===== src/rtl/rv32_execute_md.sv =====
// RV32/RV64 M-extension execute unit: forwarded operands, a multi-cycle multiply,
// a radix-2 restoring divider, and a one-cycle DONE result slot.
module rv32_execute_md #(
  parameter int XLEN        = 32,
  parameter int MUL_LATENCY = 2,
  parameter int FORWARD_EN  = 1
) (
  input  logic            clk,
  input  logic            reset_n,
  input  logic            valid_in,
  input  logic            flush_in,
  input  logic [2:0]      md_op_in,
  input  logic [4:0]      rs1_in,
  input  logic [4:0]      rs2_in,
  input  logic [4:0]      rd_in,
  input  logic [XLEN-1:0] rs1_value_in,
  input  logic [XLEN-1:0] rs2_value_in,
  input  logic [4:0]      ex_rd_in,
  input  logic            ex_rd_writeback_in,
  input  logic [XLEN-1:0] ex_rd_value_in,
  input  logic [4:0]      wb_rd_in,
  input  logic            wb_rd_writeback_in,
  input  logic [XLEN-1:0] wb_rd_value_in,
  output logic            stall_out,
  output logic            valid_out,
  output logic [4:0]      rd_out,
  output logic            rd_writeback_out,
  output logic [XLEN-1:0] result_out
);

  localparam int CW = $clog2(XLEN);
  localparam logic [CW-1:0]   MUL_LAST = CW'(MUL_LATENCY - 1);
  localparam logic [CW-1:0]   DIV_LAST = CW'(XLEN - 1);
  localparam logic [XLEN-1:0] MOST_NEG = {1'b1, {(XLEN-1){1'b0}}};

  typedef enum logic [1:0] {
    S_IDLE,
    S_MUL,
    S_DIV,
    S_DONE
  } state_e;

  state_e            state_q,    state_d;
  logic [1:0]        op_q,       op_d;
  logic [4:0]        rd_q,       rd_d;
  logic [XLEN-1:0]   opa_q,      opa_d;
  logic [XLEN-1:0]   opb_q,      opb_d;
  logic [XLEN-1:0]   rem_q,      rem_d;
  logic [CW-1:0]     cnt_q,      cnt_d;
  logic              neg_quo_q,  neg_quo_d;
  logic              neg_rem_q,  neg_rem_d;
  logic [XLEN-1:0]   result_q,   result_d;
  logic [4:0]        rd_out_q,   rd_out_d;

  // EX result wins over WB result; x0 is never forwarded.
  function automatic logic [XLEN-1:0] forward_operand(
    input logic [4:0]      idx,
    input logic [XLEN-1:0] rf_value,
    input logic [4:0]      ex_rd,
    input logic            ex_wb,
    input logic [XLEN-1:0] ex_value,
    input logic [4:0]      wb_rd,
    input logic            wb_wb,
    input logic [XLEN-1:0] wb_value
  );
    logic [XLEN-1:0] v;
    v = rf_value;
    if (FORWARD_EN != 0 && idx != 5'd0) begin
      if (ex_wb && ex_rd == idx)      v = ex_value;
      else if (wb_wb && wb_rd == idx) v = wb_value;
    end
    return v;
  endfunction

  logic [XLEN-1:0] a_fwd, b_fwd, a_mag, b_mag, special_res;
  logic            div_signed_in, a_neg, b_neg, div_zero, div_ovf;

  always_comb begin
    a_fwd = forward_operand(rs1_in, rs1_value_in, ex_rd_in, ex_rd_writeback_in,
                            ex_rd_value_in, wb_rd_in, wb_rd_writeback_in, wb_rd_value_in);
    b_fwd = forward_operand(rs2_in, rs2_value_in, ex_rd_in, ex_rd_writeback_in,
                            ex_rd_value_in, wb_rd_in, wb_rd_writeback_in, wb_rd_value_in);
    div_signed_in = ~md_op_in[0];
    a_neg         = div_signed_in & a_fwd[XLEN-1];
    b_neg         = div_signed_in & b_fwd[XLEN-1];
    a_mag         = a_neg ? -a_fwd : a_fwd;
    b_mag         = b_neg ? -b_fwd : b_fwd;
    div_zero      = (b_fwd == '0);
    div_ovf       = div_signed_in & (a_fwd == MOST_NEG) & (b_fwd == '1);
    // bit 1 of the op selects remainder over quotient
    if (div_zero) special_res = md_op_in[1] ? a_fwd : '1;
    else          special_res = md_op_in[1] ? '0    : a_fwd;
  end

  // Operands are zero/sign-extended to 2*XLEN so a plain truncating multiply
  // yields the exact double-width product for every signedness mix.
  logic              mul_a_sgn, mul_b_sgn;
  logic [2*XLEN-1:0] mul_a_ext, mul_b_ext, mul_prod;
  logic [XLEN-1:0]   mul_res;

  always_comb begin
    mul_a_sgn = (op_q != 2'b11);
    mul_b_sgn = ~op_q[1];
    mul_a_ext = {{XLEN{mul_a_sgn & opa_q[XLEN-1]}}, opa_q};
    mul_b_ext = {{XLEN{mul_b_sgn & opb_q[XLEN-1]}}, opb_q};
    mul_prod  = mul_a_ext * mul_b_ext;
    mul_res   = (op_q == 2'b00) ? mul_prod[XLEN-1:0] : mul_prod[2*XLEN-1:XLEN];
  end

  // One restoring step: opa_q shifts the dividend out and the quotient in.
  logic [XLEN:0]   div_shift, div_diff;
  logic            div_fits;
  logic [XLEN-1:0] quo_nx, rem_nx, quo_fix, rem_fix, div_res;

  always_comb begin
    div_shift = {rem_q, opa_q[XLEN-1]};
    div_diff  = div_shift - {1'b0, opb_q};
    div_fits  = ~div_diff[XLEN];
    rem_nx    = div_fits ? div_diff[XLEN-1:0] : div_shift[XLEN-1:0];
    quo_nx    = {opa_q[XLEN-2:0], div_fits};
    quo_fix   = neg_quo_q ? -quo_nx : quo_nx;
    rem_fix   = neg_rem_q ? -rem_nx : rem_nx;
    div_res   = op_q[1] ? rem_fix : quo_fix;
  end

  always_comb begin
    // NOTE: every *_d starts at its held value so no path through the case
    // leaves a signal unassigned, which would otherwise infer a latch.
    state_d   = state_q;
    op_d      = op_q;
    rd_d      = rd_q;
    opa_d     = opa_q;
    opb_d     = opb_q;
    rem_d     = rem_q;
    cnt_d     = cnt_q;
    neg_quo_d = neg_quo_q;
    neg_rem_d = neg_rem_q;
    result_d  = result_q;
    rd_out_d  = rd_out_q;

    if (flush_in) begin
      state_d = S_IDLE;
    end else begin
      unique case (state_q)
        S_IDLE: begin
          if (valid_in) begin
            op_d  = md_op_in[1:0];
            rd_d  = rd_in;
            cnt_d = '0;
            if (!md_op_in[2]) begin
              opa_d   = a_fwd;
              opb_d   = b_fwd;
              state_d = S_MUL;
            end else if (div_zero || div_ovf) begin
              result_d = special_res;
              rd_out_d = rd_in;
              state_d  = S_DONE;
            end else begin
              opa_d     = a_mag;
              opb_d     = b_mag;
              rem_d     = '0;
              neg_quo_d = a_neg ^ b_neg;
              neg_rem_d = a_neg;
              state_d   = S_DIV;
            end
          end
        end
        S_MUL: begin
          cnt_d = cnt_q + CW'(1);
          if (cnt_q == MUL_LAST) begin
            result_d = mul_res;
            rd_out_d = rd_q;
            state_d  = S_DONE;
          end
        end
        S_DIV: begin
          opa_d = quo_nx;
          rem_d = rem_nx;
          cnt_d = cnt_q + CW'(1);
          if (cnt_q == DIV_LAST) begin
            result_d = div_res;
            rd_out_d = rd_q;
            state_d  = S_DONE;
          end
        end
        S_DONE: state_d = S_IDLE;
        default: state_d = S_IDLE;
      endcase
    end
  end

  // NOTE: state registers use non-blocking assignment so every flop samples
  // the pre-edge values regardless of block evaluation order.
  always_ff @(posedge clk or negedge reset_n) begin
    if (!reset_n) begin
      state_q   <= S_IDLE;
      op_q      <= '0;
      rd_q      <= '0;
      opa_q     <= '0;
      opb_q     <= '0;
      rem_q     <= '0;
      cnt_q     <= '0;
      neg_quo_q <= 1'b0;
      neg_rem_q <= 1'b0;
      result_q  <= '0;
      rd_out_q  <= '0;
    end else begin
      state_q   <= state_d;
      op_q      <= op_d;
      rd_q      <= rd_d;
      opa_q     <= opa_d;
      opb_q     <= opb_d;
      rem_q     <= rem_d;
      cnt_q     <= cnt_d;
      neg_quo_q <= neg_quo_d;
      neg_rem_q <= neg_rem_d;
      result_q  <= result_d;
      rd_out_q  <= rd_out_d;
    end
  end

  // Stall is gated by reset so an upstream valid cannot stall a block in reset.
  assign stall_out        = reset_n & ((state_q == S_MUL) | (state_q == S_DIV) |
                                       ((state_q == S_IDLE) & valid_in));
  assign valid_out        = (state_q == S_DONE) & ~flush_in;
  assign rd_writeback_out = valid_out & (rd_out_q != 5'd0);
  assign result_out       = result_q;
  assign rd_out           = rd_out_q;

endmodule


===== config.mk =====
export PLATFORM = ihp-sg13g2
export DESIGN_NAME = rv32_execute_md
export DESIGN_NICKNAME = d
export VERILOG_FILES = /design/src/rtl/rv32_execute_md.sv
export SDC_FILE = /design/constraint.sdc
export NUM_CORES = 2
export LEC_CHECK = 0
export ABC_CLOCK_PERIOD_IN_PS = 10600
export BUFFER_PORTS_ARGS = -buffer_cell sg13g2_buf_2
export CAP_MARGIN = 10
export CORE_AREA = 25 25 559 562
export DETAILED_ROUTE_END_ITERATION = 16
export DIE_AREA = 0 0 584 587
export PLACE_DENSITY = 0.56
export SLEW_MARGIN = 20
export SYNTH_ARGS = -nofsm -noshare
export SYNTH_HDL_FRONTEND = slang
export SYNTH_SLANG_ARGS = --single-unit

===== constraint.sdc =====
create_clock -name clk -period 10.6 [get_ports clk]
set_input_delay 2.12 -clock clk [delete_from_list [all_inputs] [get_ports clk]]
set_output_delay 2.12 -clock clk [all_outputs]
set_load 0.03 [all_outputs]

# == Word-level counts from Yosys, hierarchy flattened ==
# Cells that the tools add are included.
# totals
register_bits,149
out_inout_bits,40
input_bits,162
# classes
n_eq_ne,23
reduce_logical,23
bitwise,18
multipliers,1
addsub,6
muxes,47
# op_table
operator,n
2-to-1 mux 32 bit,29
negation 32 bit,4
case mux 32 bit (2 select lines),2
case mux 32 bit (3 select lines),1
== test 32 bit (second input constant),2
multiplier 33 x 33 -> 64 bit,1
subtractor 33 x 32 -> 33 bit,1
zero test 32 bit,1
2-to-1 mux 5 bit,6
== test 5 bit,4
inequality test 2 bit (second input constant),8
case mux 5 bit (3 select lines),1
nonzero test 5 bit,3
inequality test 3 bit (second input constant),4
AND 1 bit,10
2-to-1 mux 2 bit,5
case mux 5 bit (2 select lines),1
AND reduction 5 bit,2
AND reduction 3 bit,3
case mux 2 bit (4 select lines),1
AND reduction 4 bit,2
AND reduction 7 bit,1
adder 5 x 1 -> 5 bit (second input constant),1
== test 5 x 1 -> 1 bit (second input constant),1
13 further kinds,24

# == Depth between registers and ports, before layout ==
# logic_depth
ltp_word,14
mapped_depth,49

# == Worst setup path after synthesis ==
# No wires, ideal clock.
# synth_path
path_kind,in2reg
from,input rs2_in[1]
to,"register result_q[17], in the netlist result_out[17]"
arrival_ns,6.146
n_path_buf,7
t_required_ns,10.478
path_slack_ns,4.332
path_stages,39
path_cell_list,xnor2_1 -> nand4_1 -> nor2_1 -> buf_2 -> mux2_1 -> buf_1 -> nor4_1 -> a21oi_1 -> or2_1 -> nor2_1 -> nand2b_1 -> or4_1 -> nor2_1 -> nand3_1 -> buf_1 -> or3_1 -> buf_1 -> nor3_1 -> (+3 left out) -> nor3_1 -> nand2b_1 -> nor3_1 -> nand2b_1 -> nor3_1 -> nand2b_1 -> nor3_1 -> nand2b_1 -> nor2_1 -> nand2b_1 -> and2_1 -> buf_1 -> or3_1 -> nand4_1 -> buf_2 -> buf_4 -> inv_1 -> mux2_1
# synth_between
elab_chain_len,11
# synth_lines
item,line_no,source
start: declaration,14,"input logic [4:0] rs2_in,"
== test 5 bit,70,else if (wb_wb && wb_rd == idx) v = wb_value;
logical AND 1 bit,70,
2-to-1 mux 32 bit,70,
2-to-1 mux 32 bit,69,if (ex_wb && ex_rd == idx) v = ex_value;
2-to-1 mux 32 bit (*),68,if (FORWARD_EN != 0 && idx != 5'd0) begin
zero test 32 bit,88,div_zero = (b_fwd == '0);
2-to-1 mux 32 bit,91,if (div_zero) special_res = md_op_in[1] ? a_fwd : '1;
2-to-1 mux 32 bit,154,end else if (div_zero || div_ovf) begin
2-to-1 mux 32 bit,150,if (!md_op_in[2]) begin
2-to-1 mux 32 bit,146,if (valid_in) begin
case mux 32 bit (3 select lines),144,unique case (state_q)
end signal: assignment,217,result_q <= result_d;
end: declaration,52,"logic [XLEN-1:0] result_q, result_d;"
# Every way passes the cells marked *; elsewhere a longest branch is shown, timed or not. The select of a mux whose other input is x is not followed.
# A chain may end at the register's enable or synchronous reset.

# == Worst setup path after layout ==
# layout_path
from,input rs1_in[1]
to,register opa_q[4]
# layout_between
elab_chain_len,11
# layout_lines
item,line_no,source
start: declaration,13,"input logic [4:0] rs1_in,"
== test 5 bit,70,
logical AND 1 bit,70,
2-to-1 mux 32 bit,70,
2-to-1 mux 32 bit,69,
2-to-1 mux 32 bit (*),68,
negation 32 bit (tied with other cells),86,a_mag = a_neg ? -a_fwd : a_fwd;
2-to-1 mux 32 bit or AND 1 bit (tied branches),"86, 89",
2-to-1 mux 32 bit or AND 1 bit (tied branches),"154, 89",
2-to-1 mux 32 bit or logical OR 1 bit (tied branches),"150, 154",
2-to-1 mux 32 bit or inequality test 3 bit (tied branches),--,
case mux 32 bit (2 select lines) or AND reduction 4 bit (tied branches),--,
end signal: assignment,211,opa_q <= opa_d;
end: declaration,46,"logic [XLEN-1:0] opa_q, opa_d;"
# Marked as above.

==> summary by stage <==
Clocking
The buffer levels on the longest clock path is 3. Buffers added to address setup during post-CTS repair amount to 0. TritonCTS built the clock tree. The post-cts hold buffer count is 0. The H-tree depth is 5. At the later pin of the worst-skew pair, clock insertion delay measures 0.30 ns. The CTS sink count is 149. The cell sitting at the root of the clock tree is a buf_16. Clock tree synthesis inserted a total of 49 buffers. The count of cells resized by post-cts repair is 0.

Clock-pin slew was measured on the worst setup and hold paths at 0.02 ns.

Timing
The maximum operating frequency is 0.1262 GHz. After routing, the total negative slack on setup checks comes to 0 ns. The period utilization is 0.7476. The clock arrives with 0.01018 ns of skew. The hold violation count in the final report came to 0. The max-fanout violation count came to 1. The final count of pins violating max slew is 0.

For the pin with the worst max-slew slack, the measured transition is 0.9217 ns. On the final layout, the worst hold slack is 0.2853 ns. The final setup violation count is 0. The worst slew margin relative to its limit is 0.6324. Setup repair after global routing left no endpoint under its margin. For the finished layout, the period the worst path requires is 7.924 ns.

Synthesis
The multiplexer area fraction after synthesis is 0.01478. nand2_1 is the most common cell in the netlist. The fraction of the mapped netlist area in compound gates is 0.2158. For this run, the leading register cell type out of synthesis is dfrbpq_1. The flip-flop and latch count after synthesis is 149.

Of the total synthesized cell area, the portion taken by AND, OR, NAND and NOR gates is 0.3122. The xor and xnor fraction of the mapped netlist area is 0.2690. The synthesized net count is 12130. The number of cells produced by synthesis is 11960. The top cell type's share of synthesized area is 0.1999. The distinct cell type count after synthesis is 36. Averaged over all synthesized cells, the footprint is 10.67 um2. By area, the combinational part of the netlist is dominated by simple AND/OR/NAND/NOR gates. By count the netlist is led by 1994 x nand2_1, 1759 x xnor2_1, 1333 x o21ai_1. The sequential element share of the synthesized area is 0.05716. xnor2_1 takes more of the synthesized area than any other cell. For this run, the number of Yosys warnings is 1. Ranked by total cell area, the synthesized netlist is headed by xnor2_1 20%, nand2_1 11%, o21ai_1 9.5%. Summing every instance area after synthesis gives 127700 um2.

Worst setup path
The required time of the critical path is 10.73 ns. The cell repeated most along the worst path is buf_1. Across all register-to-register paths, the minimum setup slack is 2.90 ns. The largest single stage delay on the critical path is 0.45 ns.

The worst setup path is of the input port to flip-flop kind. The worst setup path is captured at a flip-flop. The worst-path maximum fanout is 8. The critical path startpoint category is an input port. The arrival time reported for the critical path endpoint is 8.06 ns. For this design, the slowest cell found on the critical path is o21ai_1.

Floorplanning
The placement row count is 141. The starting density of the core is 0.4493. The number of primary I/O pins is 202. The total area inside the core boundary comes to 284200 um2. The die is 584 um wide. The overall die area is 342800 um2. The y dimension of the die is 587 um.

The number of well-tap cells placed is 0.

Global route
The number of antenna violations at the first check in global routing came to 4. The global-route wire length before repair is 520300 um. The maximum number of pins on one net before global-route repair is 17.

The number of global-route vias before repair is 71160. The global router's overall resource usage is 0.1286. For this run the aggregate overflow at the end of global routing stands at 0.

Job
Across the run, the number of max-cap violations was 0.

Route
The average wire length per cell after detail routing is 31.16 um. The number of DRC violations after detailed routing is 0. The detail route stage leaves a number of antenna-violating nets equal to 0. The post-detailed-route via-to-cell ratio is 6.756. The initial detailed-routing violation count is 6113. The total detailed-routing wirelength is 359500 um.

The first TritonRoute pass finished after 5 iterations. The vias after detailed routing is 77940.

Cells and area
After filler insertion, the fill cell instance count of the layout stands at 18700. Of the cells placed in the final design, the portion with a size suffix greater than 1 is 0.02384. Relative to the synthesized area, the layout overhead comes to -3.992%. The final non-filler cell area is 122600 um2. The number of nets in the final layout is 11690.

Hold path
The tightest min-delay check is of the flip-flop to flip-flop type.

Place
The global placement routability congestion is 0.5677. The HPWL after detailed placement is 310600 um. The count of buffers inserted at the top-level ports is 201. Summing all placed instances gives a cell area of 120300 um2.

Outcome
The final reports fail on fanout limit. The flow ran to the end, but the final reports show violations.
## critical path: cells and delay by family
kind / cells / cell delay, ns
AND/OR/NAND/NOR: 24 / 3.38
buffers and inverters: 9 / 1.64
AO/OA/AOI/OAI: 4 / 0.81
XOR/XNOR: 1 / 0.10
## state kept, by name (all words and copies together), names as in the netlist
signal      flops
rem_q          32
op_q            2
opa_q          32
neg_quo_q       1
state_q         2
neg_rem_q       1
result_out     32
cnt_q           5
rd_out          5
opb_q          32
rd_q            5
## layout make-up
type,instances,area (um2),area share
clock buffers,49,2223,0.01813
flip-flops and latches,149,7299,0.05953
inverters,260,1415,0.01154
diodes,1,5.443,0.00004439
multi-input cells,10020,103700,0.8455
clock inverters,11,59.88,0.0004883
repair buffers,1043,7938,0.06474
## routing by layer
| metal | part of all wire | routed length (um) | up-vias | track usage |
|---|---|---|---|---|
| Metal1 | - | - | 38400 | - |
| Metal5 | 0.0043 | 1561 | - | 0.001238 |
| Metal4 | 0.083 | 29670 | 81 | 0.01013 |
| Metal3 | 0.44 | 158000 | 3418 | 0.2062 |
| Metal2 | 0.47 | 170200 | 36030 | 0.3070 |
## placed cells by master (no fill, tap or decap), drive strengths merged, types with 271 or more instances in the layout
master  instances
a21o          292
a21oi         746
inv           271
o21ai        1333
and2          284
buf          1092
nor2          842
a22oi         321
nand4         290
xor2          608
nand2        2000
xnor2        1759
## metrics by stage
| step | utilization | setup WS, ns | std cells |
|---|---|---|---|
| global placement | 0.4234 | 2.694 | 11480 |
| floorplan | - | 4.332 | 11960 |
| global route | 0.4314 | 2.271 | 11540 |
| finish | 0.4314 | 2.676 | 11540 |
| CTS | 0.4314 | 2.893 | 11540 |
| detailed placement | 0.4234 | 2.620 | 11480 |
## final timing paths
path	cells after the start	to	startpoint
min	2	result_out[25]$_DFFE_PN0P_	result_out[25]$_DFFE_PN0P_
max reg2reg	38	result_out[29]$_DFFE_PN0P_	opa_q[18]$_DFFE_PN0P_
max	38	opa_q[4]$_DFFE_PN0P_	rs1_in[1]
min in group asynchronous	1	result_out[18]$_DFFE_PN0P_	reset_n
min reg2reg	2	result_out[25]$_DFFE_PN0P_	result_out[25]$_DFFE_PN0P_
max in group asynchronous	5	opa_q[12]$_DFFE_PN0P_	reset_n
## kinds of logic (layout without fill, tap and decap cells)
group / after synthesis / count (layout)
simple gates: 4760 / 4760
compound gates: 2792 / 2792
xor+xnor: 2367 / 2367
buf+inv: 1792 / 1363
flops: 149 / 149
mux: 104 / 104
other cells: 0 / 1
Power is left out: the tool's default activity adds up to more than one toggle a clock period on the data nets, which glitch-free logic cannot reach.
